**config.mk**
```make
export PLATFORM = ihp-sg13g2
export DESIGN_NAME = countdown_timer_flat
export DESIGN_NICKNAME = d
export VERILOG_FILES = /design/src/rtl/countdown_timer_if.sv /design/src/rtl/countdown_timer.sv /design/src/flat_wrapper.sv
export SDC_FILE = /design/constraint.sdc
export NUM_CORES = 1
export LEC_CHECK = 0
export BUFFER_PORTS_ARGS = -buffer_cell sg13g2_buf_4
export CORE_MARGIN = 22
export CORE_UTILIZATION = 51
export DETAILED_ROUTE_END_ITERATION = 12
export GPL_ROUTABILITY_DRIVEN = 0
export HOLD_SLACK_MARGIN = 0.02
export PLACE_DENSITY_LB_ADDON = 0.25
export SYNTH_ARGS = -nofsm -noshare
export SYNTH_HDL_FRONTEND = slang
export SYNTH_SLANG_ARGS = --single-unit
```
**constraint.sdc**
```tcl
create_clock -name i_clk -period 1.4 [get_ports i_clk]
set_input_delay 0.28 -clock i_clk [delete_from_list [all_inputs] [get_ports i_clk]]
set_output_delay 0.28 -clock i_clk [all_outputs]
set_load 0.02 [all_outputs]
```
**src/rtl/countdown_timer_if.sv**
```systemverilog
// ---------------------------------------------------------------------------
// countdown_timer_if
// Control/status bundle between a controller (master) and countdown_timer
// (slave).
//   i_start      : load i_load_value and start/restart the countdown
//   i_pause      : level-sensitive freeze while running
//   i_load_value : duration in units, sampled with i_start
//   o_busy       : high while running (including paused)
//   o_done       : one-cycle pulse when the count reaches zero
//   o_tick       : one-cycle pulse on every decrement
//   o_remaining  : current remaining units
// Revision: 1.0 - initial release
// ---------------------------------------------------------------------------
`default_nettype none

interface countdown_timer_if #(
  parameter int WIDTH = 16
) ();
  logic             i_start;
  logic             i_pause;
  logic [WIDTH-1:0] i_load_value;
  logic             o_busy;
  logic             o_done;
  logic             o_tick;
  logic [WIDTH-1:0] o_remaining;

  modport master (
    output i_start, i_pause, i_load_value,
    input  o_busy, o_done, o_tick, o_remaining
  );

  modport slave (
    input  i_start, i_pause, i_load_value,
    output o_busy, o_done, o_tick, o_remaining
  );
endinterface

`default_nettype wire

```
**src/rtl/countdown_timer.sv**
```systemverilog
// ---------------------------------------------------------------------------
// countdown_timer
// Loadable down-counting timer with prescaler, pause and a done pulse.
// A start loads the duration (in units of PRESCALE clocks) and runs until
// o_remaining reaches zero, emitting o_tick per decrement and o_done at the
// end. All outputs are registered.
// Ports:
//   i_clk   : clock, rising edge
//   i_reset : synchronous active-high reset
//   bus     : countdown_timer_if.slave (start/pause/load in, status out)
// Revision: 1.0 - initial release
// ---------------------------------------------------------------------------
`default_nettype none

module countdown_timer #(
  parameter int WIDTH          = 16,
  parameter int PRESCALE       = 4,
  parameter int PRESCALE_WIDTH = 16
) (
  input  wire logic        i_clk,
  input  wire logic        i_reset,
  countdown_timer_if.slave bus
);

  localparam logic [PRESCALE_WIDTH-1:0] c_PRE_MAX = PRESCALE_WIDTH'(PRESCALE - 1);

  typedef enum logic [0:0] {
    S_IDLE = 1'b0,
    S_RUN  = 1'b1
  } state_t;

  state_t                    r_state;
  logic [PRESCALE_WIDTH-1:0] r_prescale;
  logic [WIDTH-1:0]          r_remaining;
  logic                      r_busy;
  logic                      r_done;
  logic                      r_tick;

  state_t                    w_state_nxt;
  logic [PRESCALE_WIDTH-1:0] w_prescale_nxt;
  logic [WIDTH-1:0]          w_remaining_nxt;
  logic                      w_done_nxt;
  logic                      w_tick_nxt;

  always_ff @(posedge i_clk) begin
    if (i_reset) begin
      r_state     <= S_IDLE;
      r_prescale  <= '0;
      r_remaining <= '0;
      r_busy      <= 1'b0;
      r_done      <= 1'b0;
      r_tick      <= 1'b0;
    end else begin
      r_state     <= w_state_nxt;
      r_prescale  <= w_prescale_nxt;
      r_remaining <= w_remaining_nxt;
      // Registered busy mirrors the next state so it lines up with o_remaining.
      r_busy      <= (w_state_nxt == S_RUN);
      r_done      <= w_done_nxt;
      r_tick      <= w_tick_nxt;
    end
  end

  always_comb begin
    w_state_nxt     = r_state;
    w_prescale_nxt  = r_prescale;
    w_remaining_nxt = r_remaining;
    w_done_nxt      = 1'b0;
    w_tick_nxt      = 1'b0;

    if (bus.i_start) begin
      // Start/restart wins over pause and over a decrement due this cycle.
      w_prescale_nxt = '0;
      if (bus.i_load_value == '0) begin
        w_state_nxt     = S_IDLE;
        w_remaining_nxt = '0;
        w_done_nxt      = 1'b1;
      end else begin
        w_state_nxt     = S_RUN;
        w_remaining_nxt = bus.i_load_value;
      end
    end else if (r_state == S_RUN && !bus.i_pause) begin
      if (r_prescale != c_PRE_MAX) begin
        w_prescale_nxt = r_prescale + PRESCALE_WIDTH'(1);
      end else begin
        w_prescale_nxt = '0;
        // Guard keeps the count from wrapping below zero.
        if (r_remaining != '0) begin
          w_remaining_nxt = r_remaining - WIDTH'(1);
          w_tick_nxt      = 1'b1;
          if (r_remaining == WIDTH'(1)) begin
            w_done_nxt  = 1'b1;
            w_state_nxt = S_IDLE;
          end
        end else begin
          w_state_nxt = S_IDLE;
        end
      end
    end
  end

  assign bus.o_busy      = r_busy;
  assign bus.o_done      = r_done;
  assign bus.o_tick      = r_tick;
  assign bus.o_remaining = r_remaining;

endmodule

`default_nettype wire

```
**src/flat_wrapper.sv**
```systemverilog
// flat-port wrapper written by rule: the top's interface ports become plain ports
module countdown_timer_flat 
#(
  parameter int WIDTH          = 16,
  parameter int PRESCALE       = 4,
  parameter int PRESCALE_WIDTH = 16
)
  (i_clk, i_reset, bus_i_start, bus_i_pause, bus_i_load_value, bus_o_busy, bus_o_done, bus_o_tick, bus_o_remaining);
  countdown_timer_if #(.WIDTH(WIDTH)) bus_i ();
  input  wire logic i_clk;
  input  wire logic i_reset;
  input wire logic [$bits(bus_i.i_start)-1:0] bus_i_start;
  input wire logic [$bits(bus_i.i_pause)-1:0] bus_i_pause;
  input wire logic [$bits(bus_i.i_load_value)-1:0] bus_i_load_value;
  output wire logic [$bits(bus_i.o_busy)-1:0] bus_o_busy;
  output wire logic [$bits(bus_i.o_done)-1:0] bus_o_done;
  output wire logic [$bits(bus_i.o_tick)-1:0] bus_o_tick;
  output wire logic [$bits(bus_i.o_remaining)-1:0] bus_o_remaining;
  assign bus_i.i_start = bus_i_start;
  assign bus_i.i_pause = bus_i_pause;
  assign bus_i.i_load_value = bus_i_load_value;
  assign bus_o_busy = bus_i.o_busy;
  assign bus_o_done = bus_i.o_done;
  assign bus_o_tick = bus_i.o_tick;
  assign bus_o_remaining = bus_i.o_remaining;
  countdown_timer #(.WIDTH(WIDTH), .PRESCALE(PRESCALE), .PRESCALE_WIDTH(PRESCALE_WIDTH)) u_core (.i_clk(i_clk), .i_reset(i_reset), .bus(bus_i));
endmodule
```
==> flow_metrics.env, run 1 <==
export IMPL_yosys_area_share_simple_pct=32.3
export IMPL_grt_pass1_vias=1898
export IMPL_power_frac_comb_pct=10.6
export IMPL_skew_ns=0.00717
export IMPL_cts_root_buffer="buf_4"
export IMPL_fmax_mhz=745
export IMPL_dieArea_um2=16800
export IMPL_worstSetupEndpointType="flip-flop"
export IMPL_synthToLayoutAreaGrowth_pct=31.2
export IMPL_clkPwrFrac_pct=23.0
export IMPL_leakagePower_nw=158
export IMPL_wirelength_um=7400
export IMPL_p_seq_share_pct=66.4
export IMPL_critPathLaunchType="flip-flop"
export IMPL_power_density_nw_per_um2=432
export IMPL_power_mw=2.12
export IMPL_grt_overflow=0
export IMPL_antenna_found_initial=0
export IMPL_synth_xor_area_share_pct=6.97
export IMPL_worst_pin_slew_ns=0.233
export IMPL_intPower_mw=1.74
export IMPL_cts_reportedPaths_clkPinSlew_ns=0.05
export IMPL_drt_initial_drc_count=61
export IMPL_min_delay_start="i_reset"
export IMPL_netlist_area_um2=3750
export IMPL_placed_cell_area_um2=4700
export IMPL_rsz0062_at_grt="yes"
export IMPL_hold_violations=0
export IMPL_status="finished clean"
export IMPL_switching_share_pct=18.2
export IMPL_h_tree_depth=3
export IMPL_vias=1914
export IMPL_wl_per_cell_um=21.6
export IMPL_yosysTopAreaCellShare_pct=45.7
export IMPL_yosys_top_cells_area="dfrbpq_1 46%, nor2_1 5.8%, xor2_1 3.9%"
export IMPL_synth_comb_area_leader="simple AND/OR/NAND/NOR gates"
export IMPL_tap_cells=0
export IMPL_syn_area_per_cell_um2=16.2
export IMPL_drt_drc_violations_left=0
export IMPL_cp_arrival_ns=1.44
export IMPL_worstSkewPairLatency_ns=0.23
export IMPL_postCtsHoldBufs=0
export IMPL_holdCritPathClass="in -> reg"
export IMPL_min_path_cells=2
export IMPL_startpoint="u_core.r_prescale[10]"
export IMPL_cts_buffers=9
export IMPL_finalSetupViolCount=0
export IMPL_grt_max_degree=9
export IMPL_vdd_drop_max_mv=4.36
export IMPL_coreArea_um2=7110
export IMPL_drv_fanout=0
export IMPL_period_share_pct=95.9
export IMPL_tritoncts="built"
export IMPL_whs_ns=0.214
export IMPL_firstDrtPassIters=4
export IMPL_dp_cells=326
export IMPL_synth_seq_cells=35
export IMPL_synth_compound_gate_area_share_pct=9.58
export IMPL_postRouteAntennaNets=0
export IMPL_synthMuxAreaShare_pct=0.968
export IMPL_die_y_um=130
export IMPL_fin_cells=343
export IMPL_design_area_um2=4920
export IMPL_drv_slew=0
export IMPL_ys_seq_area_share_pct=45.7
export IMPL_switchingPower_uw=387
export IMPL_clockBufferDepth=2
export IMPL_grt_first_pass_wirelength_um=11700
export IMPL_pin_count=39
export IMPL_crit_fanout=7
export IMPL_grtUsageTotal_pct=6.07
export IMPL_path_class="reg -> reg"
export IMPL_diodes=0
export IMPL_cts_num_sinks=35
export IMPL_place_hpwl_um=5850
export IMPL_maxSlewHeadroom_pct=90.7
export IMPL_drv_cap=0
export IMPL_drive_gt1_share_pct=18.4
export IMPL_rows=22
export IMPL_yosysWarnings=1
export IMPL_synth_distinct_cells=30
export IMPL_io_buffer_count=38
export IMPL_initial_core_util_pct=52.8
export IMPL_via_per_inst=5.58
export IMPL_crit_required_ns=1.50
export IMPL_yosys_area_top_type="dfrbpq_1"
export IMPL_reg2reg_depth=7
export IMPL_nets=360
export IMPL_r2r_start="u_core.r_prescale[10]"
export IMPL_synthCells=232
export IMPL_fin_crit_ns=1.34
export IMPL_die_w_um=130
==> cells in the final DEF (no fill, tap or decap) <==
cell	Yosys	routed
buf_2	0	3
a21o_1	5	5
a221oi_1	6	6
o21ai_1	8	8
dfrbpq_1	35	35
nand3b_1	1	1
inv_1	16	21
nor2_1	30	30
or3_1	2	2
nor4_2	6	9
nand2_1	12	12
xnor2_1	8	8
or4_1	5	5
buf_4	2	48
nand3_1	6	6
nand2_2	1	1
and4_1	5	5
nand4_1	10	10
nor4_1	13	10
and3_1	5	5
tiehi	1	35
nor2b_1	1	1
a21oi_1	15	15
nor3_1	7	7
mux2_1	2	2
nor3_2	2	2
and2_1	7	7
xor2_1	10	10
nand2b_1	1	1
buf_1	6	29
or2_1	4	4
==> routing by layer <==
metal | routed length [um] | global-route usage [%] | up-vias
Metal3 | 3220 | 9.34 | 18
Metal1 | - | - | 1046
Metal2 | 4110 | 15.7 | 850
Metal5 | 0 | 0 | -
Metal4 | 65 | 0 | 0
==> cell type report <==
class | instances | area (um2)
Clock inverter | 5 | 27.2
Clock buffer | 9 | 131
Timing Repair Buffer | 71 | 804
Multi-Input combinational cell | 172 | 1900
Inverter | 16 | 87.1
Fill cell | 366 | 2190
Tie cell | 35 | 254
Sequential cell | 35 | 1710
==> through the flow <==
step           worst slack [ns]  utilization, %  setup TNS, ns
2_1_floorplan            0.0695               -              0
3_3_place_gp            -0.0292            66.2        -0.0292
3_5_place_dp            -0.0356            66.2        -0.0580
4_1_cts                  0.0201            68.4              0
5_1_grt                 -0.0163            69.2        -0.0345
6_report                 0.0569            69.2              0
==> sequential cells by signal (all words and copies together), names as in the netlist <==
| name | count |
|---|---|
| u_core.bus.o_done | 1 |
| u_core.r_prescale | 16 |
| u_core.r_state | 1 |
| u_core.bus.o_remaining | 16 |
| u_core.bus.o_tick | 1 |
==> worst max-delay path: stages, from the launching register on <==
cell and delay [ns]:
dfrbpq_1 0.20, or4_1 0.24, or4_1 0.20, buf_4 0.10
nor4_2 0.16, buf_1 0.12, and4_1 0.17, nor4_2 0.04
==> what timing repair did <==
item | CTS | global route
resized for setup | 0 | 5
setup buffers | 0 | 3
setup endpoints to repair | 0 | 14
endpoints found under the hold margin | 0 | 0
==> Yosys cell counts (all sizes together) <==
library cell	instances
a21o	5
a21oi	15
a221oi	6
and2	7
and3	5
and4	5
buf	8
dfrbpq	35
inv	16
mux2	2
nand2	13
nand2b	1
nand3	6
nand3b	1
nand4	10
nor2	30
nor2b	1
nor3	9
nor4	19
o21ai	8
or2	4
or3	2
or4	5
tiehi	1
xnor2	8
xor2	10
==> final timing paths <==
kind	to	slack, ns
max	u_core.bus.o_remaining[3]	0.06
min	u_core.r_state	0.21
max reg2reg	u_core.bus.o_remaining[3]	0.06
min reg2reg	u_core.r_prescale[15]	0.34
==> power by group through the flow <==
stage / clock, mW / combinational (mW) / sequential, mW
2_1_floorplan: 0 / 0.0935 / 1.44
3_3_place_gp: 0 / 0.218 / 1.42
3_5_place_dp: 0 / 0.219 / 1.42
4_1_cts: 0.499 / 0.220 / 1.41
5_1_grt: 0.544 / 0.244 / 1.41
6_report: 0.489 / 0.226 / 1.41
==> cell families (layout without fill, tap and decap cells) <==
family / after synthesis / count (layout)
buf+inv: 24 / 101
simple gates: 118 / 118
mux: 2 / 2
xor+xnor: 18 / 18
compound gates: 34 / 34
flops: 35 / 35
other cells: 1 / 35
No activity file was read; power rests on OpenSTA's default activity.
==> run 2, diff against run 1 <==
--- a/config.mk
+++ b/config.mk
@@ -7,7 +7,7 @@
 export LEC_CHECK = 0
 export BUFFER_PORTS_ARGS = -buffer_cell sg13g2_buf_4
 export CORE_MARGIN = 22
-export CORE_UTILIZATION = 51
+export CORE_UTILIZATION = 61
 export DETAILED_ROUTE_END_ITERATION = 12
 export GPL_ROUTABILITY_DRIVEN = 0
 export HOLD_SLACK_MARGIN = 0.02
==> constraint.sdc (replaced) <==
create_clock -name i_clk -period 1.6 [get_ports i_clk]
set_input_delay 0.32 -clock i_clk [delete_from_list [all_inputs] [get_ports i_clk]]
set_output_delay 0.32 -clock i_clk [all_outputs]
set_load 0.02 [all_outputs]
==> run 2 against run 1 <==
  * Sequential cell count is the same
  * Via count shrank 1.9%
  * Critical path type unchanged
  * Total power shrank 13%
  * Sequential share of layout area grew 1.2 points
==> flow_metrics.env, run 2 (same netlist as run 1, synthesis figures left out) <==
export IMPL_fin_tns_setup_ns=0
export IMPL_dr_wl_metal4_um=80
export IMPL_vdd_drop_max_mv=2.99
export IMPL_crit_fanout=7
export IMPL_fin_crit_ns=1.43
export IMPL_grtUsageTotal_pct=6.89
export IMPL_ctsResizeCount=0
export IMPL_nets=343
export IMPL_tritoncts="built"
export IMPL_rows=20
export IMPL_power_mw=1.85
export IMPL_dp_cells=312
export IMPL_power_density_nw_per_um2=389
export IMPL_wl_per_cell_um=22.3
export IMPL_finalSetupViolCount=0
export IMPL_drv_fanout=0
export IMPL_fmax_mhz=701
export IMPL_coreArea_um2=5910
export IMPL_via_per_inst=5.76
export IMPL_wl_metal3_um=3100
export IMPL_leakagePower_nw=99.1
export IMPL_cp_arrival_ns=1.52
export IMPL_rsz0062_at_grt="no"
export IMPL_dieArea_um2=15000
export IMPL_hold_violations=0
export IMPL_synthToLayoutAreaGrowth_pct=26.7
export IMPL_grt_pass1_vias=1965
export IMPL_worst_slack_ns=0.173
export IMPL_fin_cells=326
export IMPL_wirelength_um=7280
export IMPL_die_y_um=122
export IMPL_layout_common_cells="47 x buf_4, 35 x dfrbpq_1, 35 x tiehi, 30 x nor2_1, 21 x inv_1"
export IMPL_postRouteAntennaNets=0
export IMPL_period_share_pct=89.2
export IMPL_h_tree_depth=3
export IMPL_pin_count=39
export IMPL_path_class="reg -> reg"
export IMPL_placed_cell_area_um2=4590
export IMPL_place_hpwl_um=5910
export IMPL_drv_slew=0
export IMPL_drt_initial_drc_count=93
export IMPL_worstSkewPairLatency_ns=0.22
export IMPL_design_area_um2=4750
export IMPL_layout_commonest_cell="buf_4"
export IMPL_antenna_found_initial=0
export IMPL_initial_core_util_pct=63.4
export IMPL_grt_max_degree=9
export IMPL_status="finished clean"
export IMPL_critPathLaunchType="flip-flop"
export IMPL_cts_root_buffer="buf_4"
export IMPL_cts_num_sinks=35
export IMPL_cts_buffers=9
export IMPL_io_buffer_count=38
export IMPL_drv_cap=0
export IMPL_die_w_um=122
export IMPL_maxSlewHeadroom_pct=91.4
export IMPL_holdCritPathClass="in -> reg"
export IMPL_worst_pin_slew_ns=0.216
export IMPL_drt_drc_violations_left=0
export IMPL_clockBufferDepth=2
export IMPL_tap_cells=0
export IMPL_firstDrtPassIters=4
export IMPL_metal2Wirelength_um=4100
export IMPL_cts_reportedPaths_clkPinSlew_ns=0.04
export IMPL_vias=1878
export IMPL_cts_setup_buffers=0
export IMPL_skew_ns=0.00398
export IMPL_worstSetupEndpointType="flip-flop"
export IMPL_drive_gt1_share_pct=17.2
export IMPL_grt_first_pass_wirelength_um=11800
export IMPL_diodes=0
export IMPL_dpl_worst_slack_ns=0.0943
export IMPL_postCtsHoldBufs=0
export IMPL_crit_required_ns=1.69
export IMPL_grt_overflow=0
## run 2: changes by cell type in the layout (fill, tap and decap cells not counted)
cell	previous run	this run
buf_1	29	16
buf_2	3	0
nor4_1	10	13
nor4_2	9	6
buf_4	48	47
## run 2: where the power goes
group	total [mW]	internal [mW]	switching (mW)
Combinational	0.189	0.0867	0.102
Sequential	1.24	1.21	0.0235
Clock	0.423	0.215	0.207
Total	1.85	1.52	0.333
## run 2: final timing paths
check	cells past startpoint	start	slack, ns	endpoint
setup / recovery	5	u_core.r_prescale[8]	0.17	u_core.bus.o_remaining[10]
hold / removal	3	bus_i_load_value[3]	0.28	u_core.bus.o_remaining[3]
setup reg to reg	5	u_core.r_prescale[8]	0.17	u_core.bus.o_remaining[10]
hold reg to reg	2	u_core.r_prescale[15]	0.33	u_core.r_prescale[15]
## run 2: layout make-up
type                            instances  area [um2]
Multi-Input combinational cell        172        1870
Inverter                               16        87.1
Clock inverter                          5        27.2
Sequential cell                        35        1710
Timing Repair Buffer                   54         668
Fill cell                             249        1160
Clock buffer                            9         131
Tie cell                               35         254
## run 2: stage by stage
stage / utilization [%] / hold WS, ns
global placement: 77.6 / 0.307
global route: 80.3 / 0.259
detailed placement: 77.6 / 0.314
CTS: 80.3 / 0.271
floorplan: - / 0.288
finish: 80.3 / 0.276
## run 2: routing by layer
metal,part of all wire [%],up-vias,track usage [%]
Metal5,0,-,0
Metal4,1.1,0,0
Metal3,43,22,10.1
Metal2,56,844,18.6
Metal1,-,1012,-
## run 2: critical path, cell delays in order (launching register included)
cell and delay (ns):
dfrbpq_1 0.23, or4_1 0.28, or4_1 0.30, nor3_2 0.21
a21oi_1 0.13, nor4_2 0.14
